**src/rtl/btn_conditioner_if.sv**
```systemverilog
// Button conditioner bus: raw pad levels in, debounced level and strobes out.
// The master side owns the raw pads (board / testbench). The slave side is
// the conditioner itself.
interface btn_conditioner_if #(
    parameter int N = 9
);
    logic [N-1:0] btn_raw;
    logic [N-1:0] btn_level;
    logic [N-1:0] btn_press;
    logic [N-1:0] btn_release;

    modport master (
        output btn_raw,
        input  btn_level,
        input  btn_press,
        input  btn_release
    );

    modport slave (
        input  btn_raw,
        output btn_level,
        output btn_press,
        output btn_release
    );
endinterface

```
**src/rtl/btn_conditioner.sv**
```systemverilog
// Button/switch input conditioner for the micro-debug controller.
// Each channel is synchronised through two flops, then debounced with a
// counter. The debounce stage produces registered one-cycle press and
// release strobes. Channels selected by REPEAT_MASK also emit auto-repeat
// press strobes while held, so that holding a button can drive single-stepping.
// Channel map: [0] PCen, [1] extCtl, [2] micRst, [8:3] ctrl buttons.

// Invariant checker for the conditioner outputs (simulation only).
module btn_conditioner_chk #(
    parameter int N = 9
) (
    input logic         clk,
    input logic         rst,
    input logic [N-1:0] level,
    input logic [N-1:0] press,
    input logic [N-1:0] rel
);
    // A channel never strobes press and release together.
    a_press_rel_excl: assert property (@(posedge clk) disable iff (!rst)
        (press & rel) == {N{1'b0}});

    // A press strobe is only ever seen with the level high.
    a_press_level: assert property (@(posedge clk) disable iff (!rst)
        (press & ~level) == {N{1'b0}});

    // A release strobe is only ever seen with the level low.
    a_rel_level: assert property (@(posedge clk) disable iff (!rst)
        (rel & level) == {N{1'b0}});
endmodule

module btn_conditioner #(
    parameter int           N            = 9,
    parameter int           DEBOUNCE_CYC = 1_000_000,
    parameter int           REPEAT_DELAY = 50_000_000,
    parameter int           REPEAT_RATE  = 10_000_000,
    parameter logic [N-1:0] REPEAT_MASK  = 9'b0_0000_0001
) (
    input logic              clk,
    input logic              rst,
    btn_conditioner_if.slave bus
);
    // Debounce counter only has to hold 0..DEBOUNCE_CYC-1.
    localparam int DW = $clog2(DEBOUNCE_CYC + 1);
    // Repeat counter only has to hold 0..max(delay,rate)-1.
    localparam int RMAX = (REPEAT_DELAY > REPEAT_RATE) ? REPEAT_DELAY : REPEAT_RATE;
    localparam int RW   = $clog2(RMAX + 1);

    localparam logic [DW-1:0] DB_TERM = DW'(DEBOUNCE_CYC - 1);
    localparam logic [RW-1:0] RD_TERM = RW'(REPEAT_DELAY - 1);
    localparam logic [RW-1:0] RR_TERM = RW'(REPEAT_RATE - 1);

    logic [N-1:0] level_vec_s;
    logic [N-1:0] press_vec_s;
    logic [N-1:0] release_vec_s;

    for (genvar i = 0; i < N; i++) begin : g_ch
        logic          sync1_r;
        logic          sync2_r;
        logic [DW-1:0] cnt_r;
        logic [DW-1:0] cnt_nxt_s;
        logic          level_r;
        logic          level_nxt_s;
        logic          press_r;
        logic          release_r;
        logic          rise_s;
        logic          fall_s;
        logic          rep_hit_s;

        // Two-flop synchroniser: the only reader of the asynchronous pad.
        always_ff @(posedge clk or negedge rst) begin
            if (!rst) begin
                sync1_r <= 1'b0;
                sync2_r <= 1'b0;
            end else begin
                sync1_r <= bus.btn_raw[i];
                sync2_r <= sync1_r;
            end
        end

        // Debounce next state: the level follows sync only after it has
        // disagreed with the level for DEBOUNCE_CYC consecutive cycles.
        always_comb begin
            cnt_nxt_s   = {DW{1'b0}};
            level_nxt_s = level_r;
            if (sync2_r == level_r) begin
                cnt_nxt_s = {DW{1'b0}};
            end else if (cnt_r == DB_TERM) begin
                level_nxt_s = sync2_r;
                cnt_nxt_s   = {DW{1'b0}};
            end else begin
                cnt_nxt_s = cnt_r + DW'(1);
            end
        end

        assign rise_s = level_nxt_s & ~level_r;
        assign fall_s = ~level_nxt_s & level_r;

        // Registered debounced level plus one-cycle edge/repeat strobes.
        always_ff @(posedge clk or negedge rst) begin
            if (!rst) begin
                cnt_r     <= {DW{1'b0}};
                level_r   <= 1'b0;
                press_r   <= 1'b0;
                release_r <= 1'b0;
            end else begin
                cnt_r     <= cnt_nxt_s;
                level_r   <= level_nxt_s;
                press_r   <= rise_s | rep_hit_s;
                release_r <= fall_s;
            end
        end

        if (REPEAT_MASK[i]) begin : g_rep
            logic [RW-1:0] rcnt_r;
            logic [RW-1:0] rcnt_nxt_s;
            logic [RW-1:0] term_s;
            logic          first_r;
            logic          first_nxt_s;
            logic          hit_s;

            // Repeat next state. The first repeat waits REPEAT_DELAY and
            // later ones wait REPEAT_RATE. On the fall edge no repeat is
            // issued, so press and release never coincide.
            always_comb begin
                hit_s       = 1'b0;
                rcnt_nxt_s  = {RW{1'b0}};
                first_nxt_s = first_r;
                term_s      = first_r ? RD_TERM : RR_TERM;
                if (rise_s) begin
                    first_nxt_s = 1'b1;
                end else if (level_r && level_nxt_s) begin
                    if (rcnt_r == term_s) begin
                        hit_s       = 1'b1;
                        first_nxt_s = 1'b0;
                    end else begin
                        rcnt_nxt_s = rcnt_r + RW'(1);
                    end
                end else begin
                    rcnt_nxt_s = {RW{1'b0}};
                end
            end

            // Repeat counter and first-repeat flag.
            always_ff @(posedge clk or negedge rst) begin
                if (!rst) begin
                    rcnt_r  <= {RW{1'b0}};
                    first_r <= 1'b0;
                end else begin
                    rcnt_r  <= rcnt_nxt_s;
                    first_r <= first_nxt_s;
                end
            end

            assign rep_hit_s = hit_s;
        end else begin : g_norep
            assign rep_hit_s = 1'b0;
        end

        assign level_vec_s[i]   = level_r;
        assign press_vec_s[i]   = press_r;
        assign release_vec_s[i] = release_r;
    end

    assign bus.btn_level   = level_vec_s;
    assign bus.btn_press   = press_vec_s;
    assign bus.btn_release = release_vec_s;

    btn_conditioner_chk #(
        .N (N)
    ) u_chk (
        .clk   (clk),
        .rst   (rst),
        .level (level_vec_s),
        .press (press_vec_s),
        .rel   (release_vec_s)
    );
endmodule

```
**src/flat_wrapper.sv**
```systemverilog
// flat-port wrapper written by rule: the top's interface ports become plain ports
module btn_conditioner_flat 
#(
    parameter int           N            = 9,
    parameter int           DEBOUNCE_CYC = 1_000_000,
    parameter int           REPEAT_DELAY = 50_000_000,
    parameter int           REPEAT_RATE  = 10_000_000,
    parameter logic [N-1:0] REPEAT_MASK  = 9'b0_0000_0001
)
  (clk, rst, bus_btn_raw, bus_btn_level, bus_btn_press, bus_btn_release);
  btn_conditioner_if #(.N(N)) bus_i ();
  input logic clk;
  input logic rst;
  input wire logic [$bits(bus_i.btn_raw)-1:0] bus_btn_raw;
  output wire logic [$bits(bus_i.btn_level)-1:0] bus_btn_level;
  output wire logic [$bits(bus_i.btn_press)-1:0] bus_btn_press;
  output wire logic [$bits(bus_i.btn_release)-1:0] bus_btn_release;
  assign bus_i.btn_raw = bus_btn_raw;
  assign bus_btn_level = bus_i.btn_level;
  assign bus_btn_press = bus_i.btn_press;
  assign bus_btn_release = bus_i.btn_release;
  btn_conditioner #(.N(N), .DEBOUNCE_CYC(DEBOUNCE_CYC), .REPEAT_DELAY(REPEAT_DELAY), .REPEAT_RATE(REPEAT_RATE), .REPEAT_MASK(REPEAT_MASK)) u_core (.clk(clk), .rst(rst), .bus(bus_i));
endmodule
```
**config.mk**
```make
export PLATFORM = asap7
export DESIGN_NAME = btn_conditioner_flat
export DESIGN_NICKNAME = d
export VERILOG_FILES = /design/src/rtl/btn_conditioner_if.sv /design/src/rtl/btn_conditioner.sv /design/src/flat_wrapper.sv
export SDC_FILE = /design/constraint.sdc
export NUM_CORES = 1
export LEC_CHECK = 0
export BUFFER_PORTS_ARGS = -buffer_cell BUFx4_ASAP7_75t_R
export CAP_MARGIN = 10
export CORE_ASPECT_RATIO = 1.2
export CORE_MARGIN = 1
export CORE_UTILIZATION = 40
export CORNER = TC
export CTS_CLUSTER_SIZE = 40
export DETAILED_ROUTE_END_ITERATION = 7
export SETUP_SLACK_MARGIN = 20.0
export SYNTH_ARGS = -nofsm -noshare
export SYNTH_HDL_FRONTEND = slang
export SYNTH_SLANG_ARGS = --single-unit
```
**constraint.sdc**
```tcl
# times in ps, capacitances in fF
create_clock -name clk -period 410 [get_ports clk]
set_clock_uncertainty 15 [all_clocks]
set_input_delay 20.5 -clock clk [delete_from_list [all_inputs] [get_ports clk]]
set_output_delay 20.5 -clock clk [all_outputs]
set_load 2 [all_outputs]
```
# Word level (Yosys, flattened, before mapping)
# Index checks and enable logic that the tools add are counted.
[word_totals]
reg_bits = 252
out_inout_bits = 27
[classes]
n_addsub = 10
n_eq_ne = 19
n_mux = 46
n_bitwise = 37
n_reduce_logical = 4
[ops]
columns = ["op", "count"]
rows = [
  ["20-bit 2-to-1 mux", 18],
  ["20-bit by 1-bit adder with 20-bit output, second input constant", 9],
  ["20-bit == test, second input constant", 9],
  ["26-bit 2-to-1 mux", 4],
  ["26-bit by 1-bit adder with 26-bit output, second input constant", 1],
  ["26-bit == test", 1],
  ["1-bit 2-to-1 mux", 24],
  ["1-bit bitwise AND", 18],
  ["1-bit NOT", 18],
  ["1-bit == test", 9],
  ["2-bit nonzero test", 2],
  ["2-bit AND reduction", 1],
  ["1-bit logical AND", 1],
  ["1-bit OR", 1],
]

# Longest topological paths before layout
# Gate-level depths: netlist (run 1).
[depth]
depth_word = 7
ltp_mapped = 7
mapped_depth_nobuf = 5

# Worst setup path before layout (run 1)
# No wires, ideal clock.
[synth_timing]
kind = "reg-to-reg"
from = "reg u_core.g_ch[6].cnt_r[0]"
to = "reg u_core.g_ch[6].cnt_r[17]"
setup_ps = 18.9
arrival_time_ps = 329.3
setup_slack_ps = 46.8
stages_incl_launch_ff = 8
n_path_buf = 2
synth_period_minus_slack_ps = 363.2
cell_sequence = "DFFASRHQNx1 OR5x1 BUFx3 OR5x1 BUFx3 OR5x1 XOR2x2 AND2x2"
[synth_between]
elab_chain_len = 3
word_cells_on_any_way = 4
cone_classes = "1 x add/sub; 1 x eq/ne; 2 x mux"
[synth_lines]
columns = ["item", "line", "text"]
rows = [
  ["from (decl)", "btn_conditioner.sv:59", "logic [DW-1:0] cnt_r;"],
  ["from (signal assigned)", "btn_conditioner.sv:101", "cnt_r <= {DW{1'b0}};"],
  ["from (signal assigned)", "btn_conditioner.sv:106", "cnt_r <= cnt_nxt_s;"],
  ["20-bit by 1-bit adder with 20-bit output or 20-bit == test (tied branches)", "btn_conditioner.sv:91, btn_conditioner.sv:87", ""],
  ["20-bit 2-to-1 mux (*)", "btn_conditioner.sv:87", "end else if (cnt_r == DB_TERM) begin"],
  ["20-bit 2-to-1 mux (*)", "btn_conditioner.sv:85", "if (sync2_r == level_r) begin"],
  ["via u_core.g_ch[6].cnt_nxt_s[17]", "btn_conditioner.sv:60", "logic [DW-1:0] cnt_nxt_s;"],
]
# Mark *: on every way through the listed nets, which the timed path passes. The rest lies on a longest branch.
# A chain may end at the register's enable or synchronous reset.

# Final worst setup path (run 1)
[layout_timing]
from = "reg u_core.g_ch[0].g_rep.rcnt_r[0]"
to = "reg u_core.g_ch[0].g_rep.rcnt_r[21]"
[layout_between]
elab_chain_len = 4
word_cells_on_any_way = 5
cone_classes = "1 x add/sub; 1 x eq/ne; 3 x mux"
[layout_lines]
columns = ["item", "line", "text"]
rows = [
  ["from (decl)", "btn_conditioner.sv:114", "logic [RW-1:0] rcnt_r;"],
  ["from (signal assigned)", "btn_conditioner.sv:146", "rcnt_r <= {RW{1'b0}};"],
  ["from (signal assigned)", "btn_conditioner.sv:149", "rcnt_r <= rcnt_nxt_s;"],
  ["26-bit by 1-bit adder with 26-bit output or 26-bit == test (tied branches)", "btn_conditioner.sv:136, btn_conditioner.sv:132", ""],
  ["26-bit 2-to-1 mux (*)", "btn_conditioner.sv:132", "if (rcnt_r == term_s) begin"],
  ["26-bit 2-to-1 mux (*)", "btn_conditioner.sv:131", "end else if (level_r && level_nxt_s) begin"],
  ["26-bit 2-to-1 mux (*)", "btn_conditioner.sv:129", "if (rise_s) begin"],
  ["via u_core.g_ch[0].g_rep.rcnt_nxt_s[21]", "btn_conditioner.sv:115", "logic [RW-1:0] rcnt_nxt_s;"],
]
# Marks and branches as above.

==> results of run 1 <==
critical path: stages (launching register included):
cell         delay [ps]
DFFASRHQNx1          75
OR5x1                75
OR4x1                63
OR4x1                58
XOR2x2               41
AND3x1               24
placed cells by master (no fill, tap or decap), types with 10 or more instances in the layout:
cell and instances:
XNOR2x2 11, NOR2x1 15, AND4x1 30, OA21x2 10, OR4x1 43, BUFx2 54, OR3x1 80, AND2x2 57
DFFASRHQNx1 252, BUFx4 36, OAI21x1 45, AND3x1 166, BUFx16f 14, NAND2x1 120, INVx1 82, OR2x2 47
XOR2x2 43, TIEHIx1 252, OR5x1 30
cell usage after synthesis, types with 3 or more instances:
library cell  count
XNOR2x2          11
XOR2x2           43
AND2x2           57
OA211x2           9
BUFx2            50
OR5x1            30
OAI21x1          45
BUFx3             3
AOI21x1           8
AND4x1           30
NAND2x1         120
OA21x2           10
OR2x2            47
DFFASRHQNx1     252
OR3x1            80
NOR3x1            7
AND3x1          166
NOR2x1           15
OR4x1            43
INVx1            82
routing by layer:
layer / vias to the layer above / part of all wire / global-route usage
M7: - / 0 / 0
M6: 0 / 0 / 0
M1: 4182 / - / -
M3: 323 / 0.53 / 0.136
M5: 0 / 0.019 / 0.0121
M2: 6346 / 0.40 / 0.144
M4: 35 / 0.053 / 0.0118
through the flow:
stage	instance area, µm²	worst slack, ps	instances
2_1_floorplan	187	46.8	1369
3_3_place_gp	193	39.6	1530
3_5_place_dp	193	39.3	1530
4_1_cts	203	38.9	1607
5_1_grt	203	29.8	1608
6_report	203	40.0	1608
how the worst max path moves through the flow:
stage	to	cells after the start	slack (ps)	startpoint
after floorplan	u_core.g_ch[6].cnt_r[17]	7	47	u_core.g_ch[6].cnt_r[0]
after global placement	u_core.g_ch[0].g_rep.rcnt_r[21]	5	40	u_core.g_ch[0].g_rep.rcnt_r[0]
after detailed placement	u_core.g_ch[0].g_rep.rcnt_r[21]	5	39	u_core.g_ch[0].g_rep.rcnt_r[0]
after CTS	u_core.g_ch[0].g_rep.rcnt_r[21]	5	39	u_core.g_ch[0].g_rep.rcnt_r[0]
after global routing	u_core.g_ch[0].g_rep.rcnt_r[21]	5	30	u_core.g_ch[0].g_rep.rcnt_r[0]
final	u_core.g_ch[0].g_rep.rcnt_r[21]	5	40	u_core.g_ch[0].g_rep.rcnt_r[0]
final cells by class:
cell class	instances	area, µm²
clock inverters	1	0.0729
inverters	82	3.59
well taps	168	4.90
flip-flops and latches	252	95.5
fillers	2192	230
clock buffers	26	6.24
tie cells	252	11.0
multi-input cells	730	72.7
repair buffers	97	8.57
cell families after synthesis:
logic type,after synthesis,share of synthesized area
compound gates,76,0.0502
xor+xnor,55,0.0503
buf+inv,135,0.0426
flops,252,0.543
other cells,1,0.000249
simple gates,599,0.313
state kept, by name, summed over array words and instances (netlist names):
signal	cells
u_core.g_ch.level_r	9
u_core.g_ch.release_r	9
u_core.g_ch.g_rep.first_r	1
u_core.g_ch.press_r	9
u_core.g_ch.sync1_r	9
u_core.g_ch.g_rep.rcnt_r	26
u_core.g_ch.cnt_r	180
u_core.g_ch.sync2_r	9
power groups by stage:
stage	logic, mW	registers [mW]	clock network (mW)
after floorplan	0.0428	0.445	0
final	0.0711	0.436	0.562
after global placement	0.0625	0.446	0
after global routing	0.0768	0.436	0.594
after CTS	0.0710	0.436	0.575
after detailed placement	0.0626	0.446	0
==> results.md, run 1 <==
* Total grt overflow at 0
* Worst R2R Path Depth at 5
* # Post-CTS Setup Buffers at 0
* M2 wire length at about 1.1 mm
* Final Slew Violations at 0
* Vias per inst at about 6.8
* CP startpoint kind: flip-flop
* Chip width at approximately 21 µm
* Die height at between 20 and 25 µm
* First-pass GRT wire length at approximately 4.6 mm
* Wire length on M3 at 1.44 mm
* Setup crit end kind: flip-flop
* Yosys cell types at 27
* Outcome: finished, final reports clean
* CTS Hold Bufs at 50
* R2r setup slk at ~40 ps
* Clk buf depth at 3
* Synthesized flop and latch total at about 250
* Power, Total at around 1.1 mW
* WL final at between 2 and 3 mm
* Tightest Hold Check Type: in -> async
* Largest net degree at the start of global routing at a little over 80
* Routed vias at roughly 11000
* Sequential cell area fraction in the yosys report at 0.543
* Row Count at 84
* Final hold slack at about 6.5 ps
* CP Data Arrival Time at ~420 ps
* Clk network pwr share at 0.526
* Routability cong. at 0.543
* Unrepaired setup endpoints after global routing: no
* Clock buffer count from CTS at 16
* TritonCTS clock tree: built
* Worst-path clk slew at 18 ps
* Leak at around 140 nW
* Max frequency at ~2700 MHz
* R2r endpoint: u_core.g_ch[0].g_rep.rcnt_r[21]
* Initial Util at 0.407
* Starting DRT DRC Count at 290
* M4 WL at 144 µm
* Layout cell share with drive strength beyond 1 at 0.210
* Final Hold Viols at 0
* TritonRoute pass-1 iters at 4
* Worst vdd ir at around 2.8 mV
* H-tree levels at 1
* Top fanout value on the critical path at 7
* Vias in the first global route at between 10000 and 15000
* WL per Instance at approximately 1.7 µm
* Worst r2r src: u_core.g_ch[0].g_rep.rcnt_r[0]
* Drt drc at 0
* Net Sw Power at approximately 0.31 mW
* Area leader, netlist: DFFASRHQNx1
* Util after Layout at 0.469
* Dpl hpwl at 1.82 mm
* Synth Instances at 1118
* # IOs at 38
* Tot GR Track Use at 0.0625
* DRT antenna net count at 0
* CTS sink cnt at approximately 250
* Power Dens Cells at approximately 5300 nW/µm²
* Post-synth top area share at 0.543
* Root buffer cell: BUFx8
* Max Cap Viol at 0
* Final Critical Period at between 300 and 400 ps
* # port buffers at 37
* Final Cycle Share at 0.902
* Comb pwr share at 0.067
* Slew @ Worst Pin at ~280 ps
* P&R area growth vs syn at 15.3%
* Ranking of synthesized cells by area: DFFASRHQNx1, AND3x1, NAND2x1
* Reg power frac at 0.408
* Req. time, crit path at ~460 ps
* Int Pwr at 0.763 mW
* Crit Path Class: reg -> reg
* Die area at between 500 and 600 µm²
* Ys Warns at 1
* Syn_area_per_cell at between 0.15 and 0.2 µm²
* Mapped cell area at ~180 µm²
* Antenna Cells at 0
* Asr flop ratio synth at 1.00
* Final setup TNS at 0 ps
* Main synth FF type: DFFASRHQNx1
* Setup violators final at 0
* Max-slew headroom at 0.124
* Final net count at between 1000 and 1500
* Worst-skew pair later-pin latency at approximately 86 ps
* Switching Share at 0.286
* Core Footprint at 432 µm²
Power figures use the tool's default switching activity.
==> run 2, diff against run 1 <==
- GPL_TIMING_DRIVEN: default -> 0
==> run 2 against run 1 <==
Compared with the run above: power up 0.30%; worst hold slack improved by 4.9 ps; first-iteration DRC count shrank 24%; combinational power grew 4.6%; critical endpoint is now u_core.g_ch[6].cnt_r[17]; register-to-register slack worse by 10 ps; sequential power barely moved; count of clock-buffer cells in the layout down 4; sequential share of layout area is 0.93 points lower; non-clock buffer count grew 46; die area did not move; routed wire length up 1.1%.
==> results.md, run 2 (synthesis results as in run 1) <==
* M4 WL at 131 µm (-9.0%)
* Cell class contributing the biggest share of worst-path delay: simple AND/OR/NAND/NOR gates
* Wire length on M3 at 1.45 mm (+0.76%)
* Max frequency at 2630 MHz (-2.7%)
* Final setup TNS at 0 ps (unchanged)
* First-pass GRT wire length at 4.74 mm (+2.4%)
* Unrepaired setup endpoints after global routing: no
* Setup violators final at 0 (unchanged)
* Max Cap Viol at 0 (unchanged)
* Critical path buffers and inverters at 2 (+2)
* Final net count at 1488 (+3.2%)
* Slowest stage cell, crit path: DFFASRHQNx1
* Starting DRT DRC Count at 219 (-24%)
* # IOs at 38 (unchanged)
* Clock buffer count from CTS at 16 (unchanged)
* Total grt overflow at 0 (unchanged)
* WL per Instance at 1.66 µm (-1.7%)
* CP Data Arrival Time at 428 ps (+6 ps)
* Setup crit end kind: flip-flop
* Int Pwr at 0.755 mW (-1.1%)
* Switching Share at 0.296 (+0.0101)
* Die height at 25.0 µm (unchanged)
* Reg power frac at 0.406 (-0.002)
* Worst r2r src: u_core.g_ch[6].cnt_r[1]
* Leak at 143 nW (+4.7%)
* TritonCTS clock tree: built
* Critical-path cell list: OR5x1 > BUFx3 > OR5x1 > BUFx3 > OR5x1 > XOR2x2 > AND2x2
* R2r setup slk at 30 ps (-10 ps)
* Net Sw Power at 0.318 mW (+3.8%)
* Final Hold Viols at 0 (unchanged)
* Outcome: finished, final reports clean
* Critical Path Source: u_core.g_ch[6].cnt_r[1]
* Worst R2R Path Depth at 7 (+2)
* Top flop regs: u_core.g_ch.cnt_r x180, u_core.g_ch.g_rep.rcnt_r x26
* CP dominant cell by count: OR5x1
* Final Slew Violations at 0 (unchanged)
* Req. time, crit path at 458 ps (-4 ps)
* R2r endpoint: u_core.g_ch[6].cnt_r[17]
* Root buffer cell: BUFx8
* Top fanout value on the critical path at 8 (+1)
* CTS sink cnt at 252 (unchanged)
* Final Cycle Share at 0.928 (+0.0254)
* Clk network pwr share at 0.524 (-0.002)
* Die area at 528 µm² (unchanged)
* Critical path's largest stage delay at 73 ps (-2 ps)
* Top sig layer: M5
* H-tree levels at 1 (unchanged)
* Number of flip-flops in the largest register at 180 (unchanged)
* Post-layout instance area at 207 µm² (+2.0%)
* Chip width at 21.1 µm (unchanged)
* Row Count at 84 (unchanged)
* # port buffers at 37 (unchanged)
* Tightest Hold Check Type: in -> reg
* Clk buf depth at 3 (unchanged)
* Routability cong. at 0.555 (+2.3%)
* Most flops, register: u_core.g_ch.cnt_r
* Worst-path clk slew at 19 ps (about the same)
* Slew @ Worst Pin at 200 ps (-80.5 ps)
* Final Critical Period at 380 ps (+10.4 ps)
* Crit Path Class: reg -> reg
* Tot GR Track Use at 0.0641 (+0.00152)
* Antenna Cells at 0 (unchanged)
* Vias in the first global route at 10400 (+2.7%)
* Dpl hpwl at 1.86 mm (+2.1%)
* P&R area growth vs syn at 17.6%
* Core Footprint at 432 µm² (unchanged)
* Vias per inst at 6.64 (-2.0%)
* Area of placed instances at 196 µm² (+2.0%)
* End of the critical path: u_core.g_ch[6].cnt_r[17]
* Worst vdd ir at 2.70 mV (-4.8%)
* WL final at 2.75 mm (+1.1%)
* Most frequent cells in the layout: DFFASRHQNx1, TIEHIx1, AND3x1, NAND2x1, BUFx2
* CP startpoint kind: flip-flop
* Routed vias at 11000 (+0.83%)
* Max-slew headroom at 0.376 (+0.251)
* TritonRoute pass-1 iters at 3 (-1)
* Worst-skew pair later-pin latency at 85 ps (about the same)
* Largest net degree at the start of global routing at 88 (+8.6%)
* Drt drc at 0 (unchanged)
* Comb pwr share at 0.069 (+0.002)
* Power Dens Cells at 5190 nW/µm² (-1.7%)
* M2 wire length at 1.12 mm (+2.7%)
* Initial Util at 0.407 (unchanged)
* DRT antenna net count at 0 (unchanged)
* Layout cell share with drive strength beyond 1 at 0.234 (+0.0245)
* Worst path depth at 7 (+2)
[run 2: changes by cell type in the layout (fill, tap and decap cells not counted), sizes merged]
cell and change:
BUF +42, INV +3, CKINVDC +1
[run 2: cell type report]
| cell class | count | area [µm²] |
|---|---|---|
| tap | 168 | 4.90 |
| tie | 252 | 11.0 |
| inverter | 82 | 3.59 |
| clock inverter | 5 | 0.685 |
| sequential | 252 | 95.5 |
| clock buffer | 22 | 5.82 |
| timing repair buffer | 90 | 8.56 |
| fill | 2186 | 226 |
| multi-input combinational | 730 | 72.7 |
| buffer | 53 | 3.91 |
[run 2: how the worst min path moves through the flow]
stage | cells past startpoint | slack (ps) | endpoint | from
2_1_floorplan | 0 | -16 | u_core.g_ch[0].cnt_r[0] | rst
3_3_place_gp | 1 | 18 | u_core.g_ch[2].sync1_r | bus_btn_raw[2]
3_5_place_dp | 1 | 18 | u_core.g_ch[5].cnt_r[10] | rst
4_1_cts | 6 | 9 | u_core.g_ch[4].sync1_r | bus_btn_raw[4]
5_1_grt | 6 | 9 | u_core.g_ch[4].sync1_r | bus_btn_raw[4]
6_report | 6 | 11 | u_core.g_ch[6].sync1_r | bus_btn_raw[6]
[run 2: through the flow]
| stage | worst slack [ps] | util | hold slack (ps) | cells | power [mW] |
|---|---|---|---|---|---|
| finish | 29.6 | 0.478 | 11.4 | 1654 | 1.07 |
| floorplan | 46.8 | - | -15.7 | 1369 | 0.488 |
| global placement | 33.7 | 0.452 | 18.0 | 1574 | 0.509 |
| detailed placement | 33.8 | 0.454 | 18.0 | 1576 | 0.512 |
| CTS | 24.8 | 0.478 | 8.78 | 1653 | 1.08 |
| global route | 21.7 | 0.478 | 9.37 | 1654 | 1.11 |
[run 2: per-layer routing]
layer  up-vias  track usage
M7           -            0
M1        4273            -
M2        6373        0.148
M3         284        0.140
M6           0            0
M4          46      0.00971
M5           0       0.0131
[run 2: power groups by stage]
| stage | combinational (mW) | clock (mW) | sequential (mW) |
|---|---|---|---|
| 2_1_floorplan | 0.0428 | 0 | 0.445 |
| 3_3_place_gp | 0.0625 | 0 | 0.447 |
| 3_5_place_dp | 0.0657 | 0 | 0.446 |
| 4_1_cts | 0.0740 | 0.575 | 0.436 |
| 5_1_grt | 0.0806 | 0.596 | 0.436 |
| 6_report | 0.0744 | 0.562 | 0.436 |
[run 2: timing repair]
item,4_1_cts,5_1_grt
endpoints found under the hold margin,120,0
hold buffers,50,0
endpoints found under the setup margin,0,1
setup buffers,0,1
[run 2: tightest hold or removal path, stage by stage]
cell and delay [ps]:
BUFx2 15, BUFx2 17, BUFx2 17, BUFx4 24, BUFx2 18, BUFx2 17
==> run 3, diff against run 2 <==
- CORE_UTILIZATION: 40 -> 50
- PLACE_DENSITY: default -> 0.68
==> run 3 against run 2 <==
Compared with the run above: sequential power about the same; first-iteration DRC count is 41% higher; sequential cell count did not move; critical path type unchanged.
==> results.md, run 3 (synthesis results as in run 1) <==
* First-pass GRT wire length at 4.76 mm (+0.59%)
* Fillers at 1829 (-16%)
* Most flops, register: u_core.g_ch.cnt_r
* Cell class contributing the biggest share of worst-path delay: simple AND/OR/NAND/NOR gates
* Setup violators final at 0 (unchanged)
* # Post-CTS Setup Buffers at 0 (unchanged)
* Tot GR Track Use at 0.0792 (+0.0151)
* Number of flip-flops in the largest register at 180 (unchanged)
* Register area at 95.5 µm² (unchanged)
* Switching Share at 0.272 (-0.0241)
* WL per Instance at 1.66 µm (-0.25%)
* Starting DRT DRC Count at 309 (+41%)
* Int Pwr at 0.855 mW (+13%)
* Slowest stage cell, crit path: DFFASRHQNx1
* Crit Path Class: reg -> reg
* Top fanout value on the critical path at 8 (unchanged)
* M2 Usage GRT at 0.180 (+0.0318)
* TritonCTS clock tree: built
* Largest net degree at the start of global routing at 97 (+10%)
* Dpl hpwl at 1.84 mm (-1.0%)
* TritonRoute pass-1 iters at 3 (unchanged)
* Clk buf depth at 3 (unchanged)
* Post-layout instance area at 209 µm² (+1.2%)
* Layout cell share with drive strength beyond 1 at 0.254 (+0.0196)
* Critical-path cell list: OR5x1 > BUFx3 > OR5x1 > BUFx3 > OR5x1 > XOR2x2 > AND2x2
* Final Cycle Share at 0.933 (+0.00535)
* Antenna Cells at 0 (unchanged)
* Leak at 146 nW (+2.1%)
* Final Slew Violations at 0 (unchanged)
* Tightest Hold Check Type: in -> reg
* Die height at 22.5 µm (-9.7%)
* Area of the multi-input gates at 72.7 µm² (unchanged)
* CP dominant cell by count: OR5x1
* Most frequent cells in the layout: DFFASRHQNx1, TIEHIx1, AND3x1, NAND2x1, BUFx2
* GRT busiest layer: M2
* # port buffers at 37 (unchanged)
* Reg power frac at 0.371 (-0.035)
* P&R area growth vs syn at 19.1%
* Unrepaired setup endpoints after global routing: no
* Final setup TNS at 0 ps (unchanged)
* Post-place setup slack at 32.2 ps (-1.55 ps)
* H-tree levels at 1 (unchanged)
* Chip width at 19.1 µm (-9.6%)
* Power Dens Cells at 5610 nW/µm² (+8.2%)
* CP startpoint kind: flip-flop
* Routed vias at 11300 (+2.8%)
* Slew @ Worst Pin at 183 ps (-17.1 ps)
* Outcome: finished, final reports clean
* Final WS setup at 27.4 ps (-2.19 ps)
* Critical path buffers and inverters at 2 (unchanged)
* # IOs at 38 (unchanged)
* Worst path depth at 7 (unchanged)
* Root buffer cell: BUFx4
* Clock buffer count from CTS at 30 (+14)
* Max-slew headroom at 0.429 (+0.0536)
* Area of placed instances at 196 µm² (-0.27%)
* Worst R2R Path Depth at 7 (unchanged)
* Worst vdd ir at 2.62 mV (-2.9%)
* DRT antenna net count at 0 (unchanged)
* CTS Hold Bufs at 61 (+22%)
* Top flop regs: u_core.g_ch.cnt_r x180, u_core.g_ch.g_rep.rcnt_r x26
* Comb pwr share at 0.065 (-0.004)
* Die area at 431 µm² (-18%)
* Critical path's largest stage delay at 77 ps (+4 ps)
* Util after Layout at 0.606 (+0.128)
* M3 Track Usage GR at 0.173 (+0.0332)
* WL final at 2.78 mm (+1.0%)
* Final Hold Viols at 0 (unchanged)
* Row Count at 75 (-11%)
* Placed Instances at 1558 (-1.1%)
* Final Critical Period at 383 ps (+2.19 ps)
* CTS sink cnt at 252 (unchanged)
* Vias in the first global route at 10700 (+2.1%)
* Routability cong. at 0.535 (-3.6%)
* Core Footprint at 346 µm² (-20%)
* Worst Hold Depth at 7 (+1)
* Worst-path clk slew at 17 ps (-2 ps)
* Fin cells at 1675 (+1.3%)
* Vias per inst at 6.73 (+1.5%)
* Max frequency at 2610 MHz (-0.57%)
* Grt M4 use at 0.0157 (+0.00603)
* Initial Util at 0.509 (+0.102)
* Setup crit end kind: flip-flop
* Total grt overflow at 0 (unchanged)
* Clk network pwr share at 0.564 (+0.040)
* Net Sw Power at 0.320 mW (+0.61%)
* Req. time, crit path at 478 ps (+20 ps)
* Final net count at 1512 (+1.6%)
* Drt drc at 0 (unchanged)
* Worst-skew pair later-pin latency at 103 ps (+18 ps)
* CP Data Arrival Time at 450 ps (+22 ps)
* Max Cap Viol at 0 (unchanged)
[run 3: cell count changes in the layout (fill, tap and decap cells not counted), moves of 2 or more]
cell / change
BUFx10: +5
BUFx2: +16
INVx5: -2
BUFx16f: -14
BUFx8: +32
BUFx4: +3
[run 3: stage by stage]
step | hold WS, ps | total power, mW
after floorplan | -15.7 | 0.488
after global placement | 18.0 | 0.509
after detailed placement | 18.1 | 0.512
after CTS | 6.06 | 1.19
after global routing | 4.30 | 1.22
final | 11.9 | 1.17
[run 3: path summary, 6_finish.rpt]
path | end | start | slack, ps
max | u_core.g_ch[6].cnt_r[17] | u_core.g_ch[6].cnt_r[0] | 27
min | u_core.g_ch[5].sync1_r | bus_btn_raw[5] | 12
max reg2reg | u_core.g_ch[6].cnt_r[17] | u_core.g_ch[6].cnt_r[0] | 27
min reg2reg | u_core.g_ch[5].sync2_r | u_core.g_ch[5].sync1_r | 30
max in group asynchronous | u_core.g_ch[8].press_r | rst | 181
min in group asynchronous | u_core.g_ch[0].cnt_r[19] | rst | 14
[run 3: cell type report]
class,count,share of cell area
Buffer,53,0.0187
Clock buffer,53,0.0412
Clock inverter,3,0.00125
Inverter,82,0.0171
Multi-Input combinational cell,730,0.347
Sequential cell,252,0.456
Tap cell,150,0.0209
Tie cell,252,0.0527
Timing Repair Buffer,100,0.0443
[run 3: tightest hold or removal path: cells and delay by family]
kind                   cells  cell delay [ps]
buffers and inverters      7              124
[run 3: power by group through the flow]
| stage | Combinational, mW | Sequential [mW] | Clock, mW |
|---|---|---|---|
| floorplan | 0.0428 | 0.445 | 0 |
| global placement | 0.0620 | 0.447 | 0 |
| detailed placement | 0.0654 | 0.446 | 0 |
| CTS | 0.0755 | 0.436 | 0.674 |
| global route | 0.0817 | 0.436 | 0.699 |
| finish | 0.0760 | 0.436 | 0.663 |
[run 3: per-layer routing]
metal / vias up / part of all wire / wire, µm
M3: 390 / 0.53 / 1480
M2: 6487 / 0.39 / 1070
M1: 4338 / - / -
M5: 0 / 0.023 / 64
M4: 63 / 0.058 / 162
M7: - / 0 / 0
M6: 0 / 0 / 0
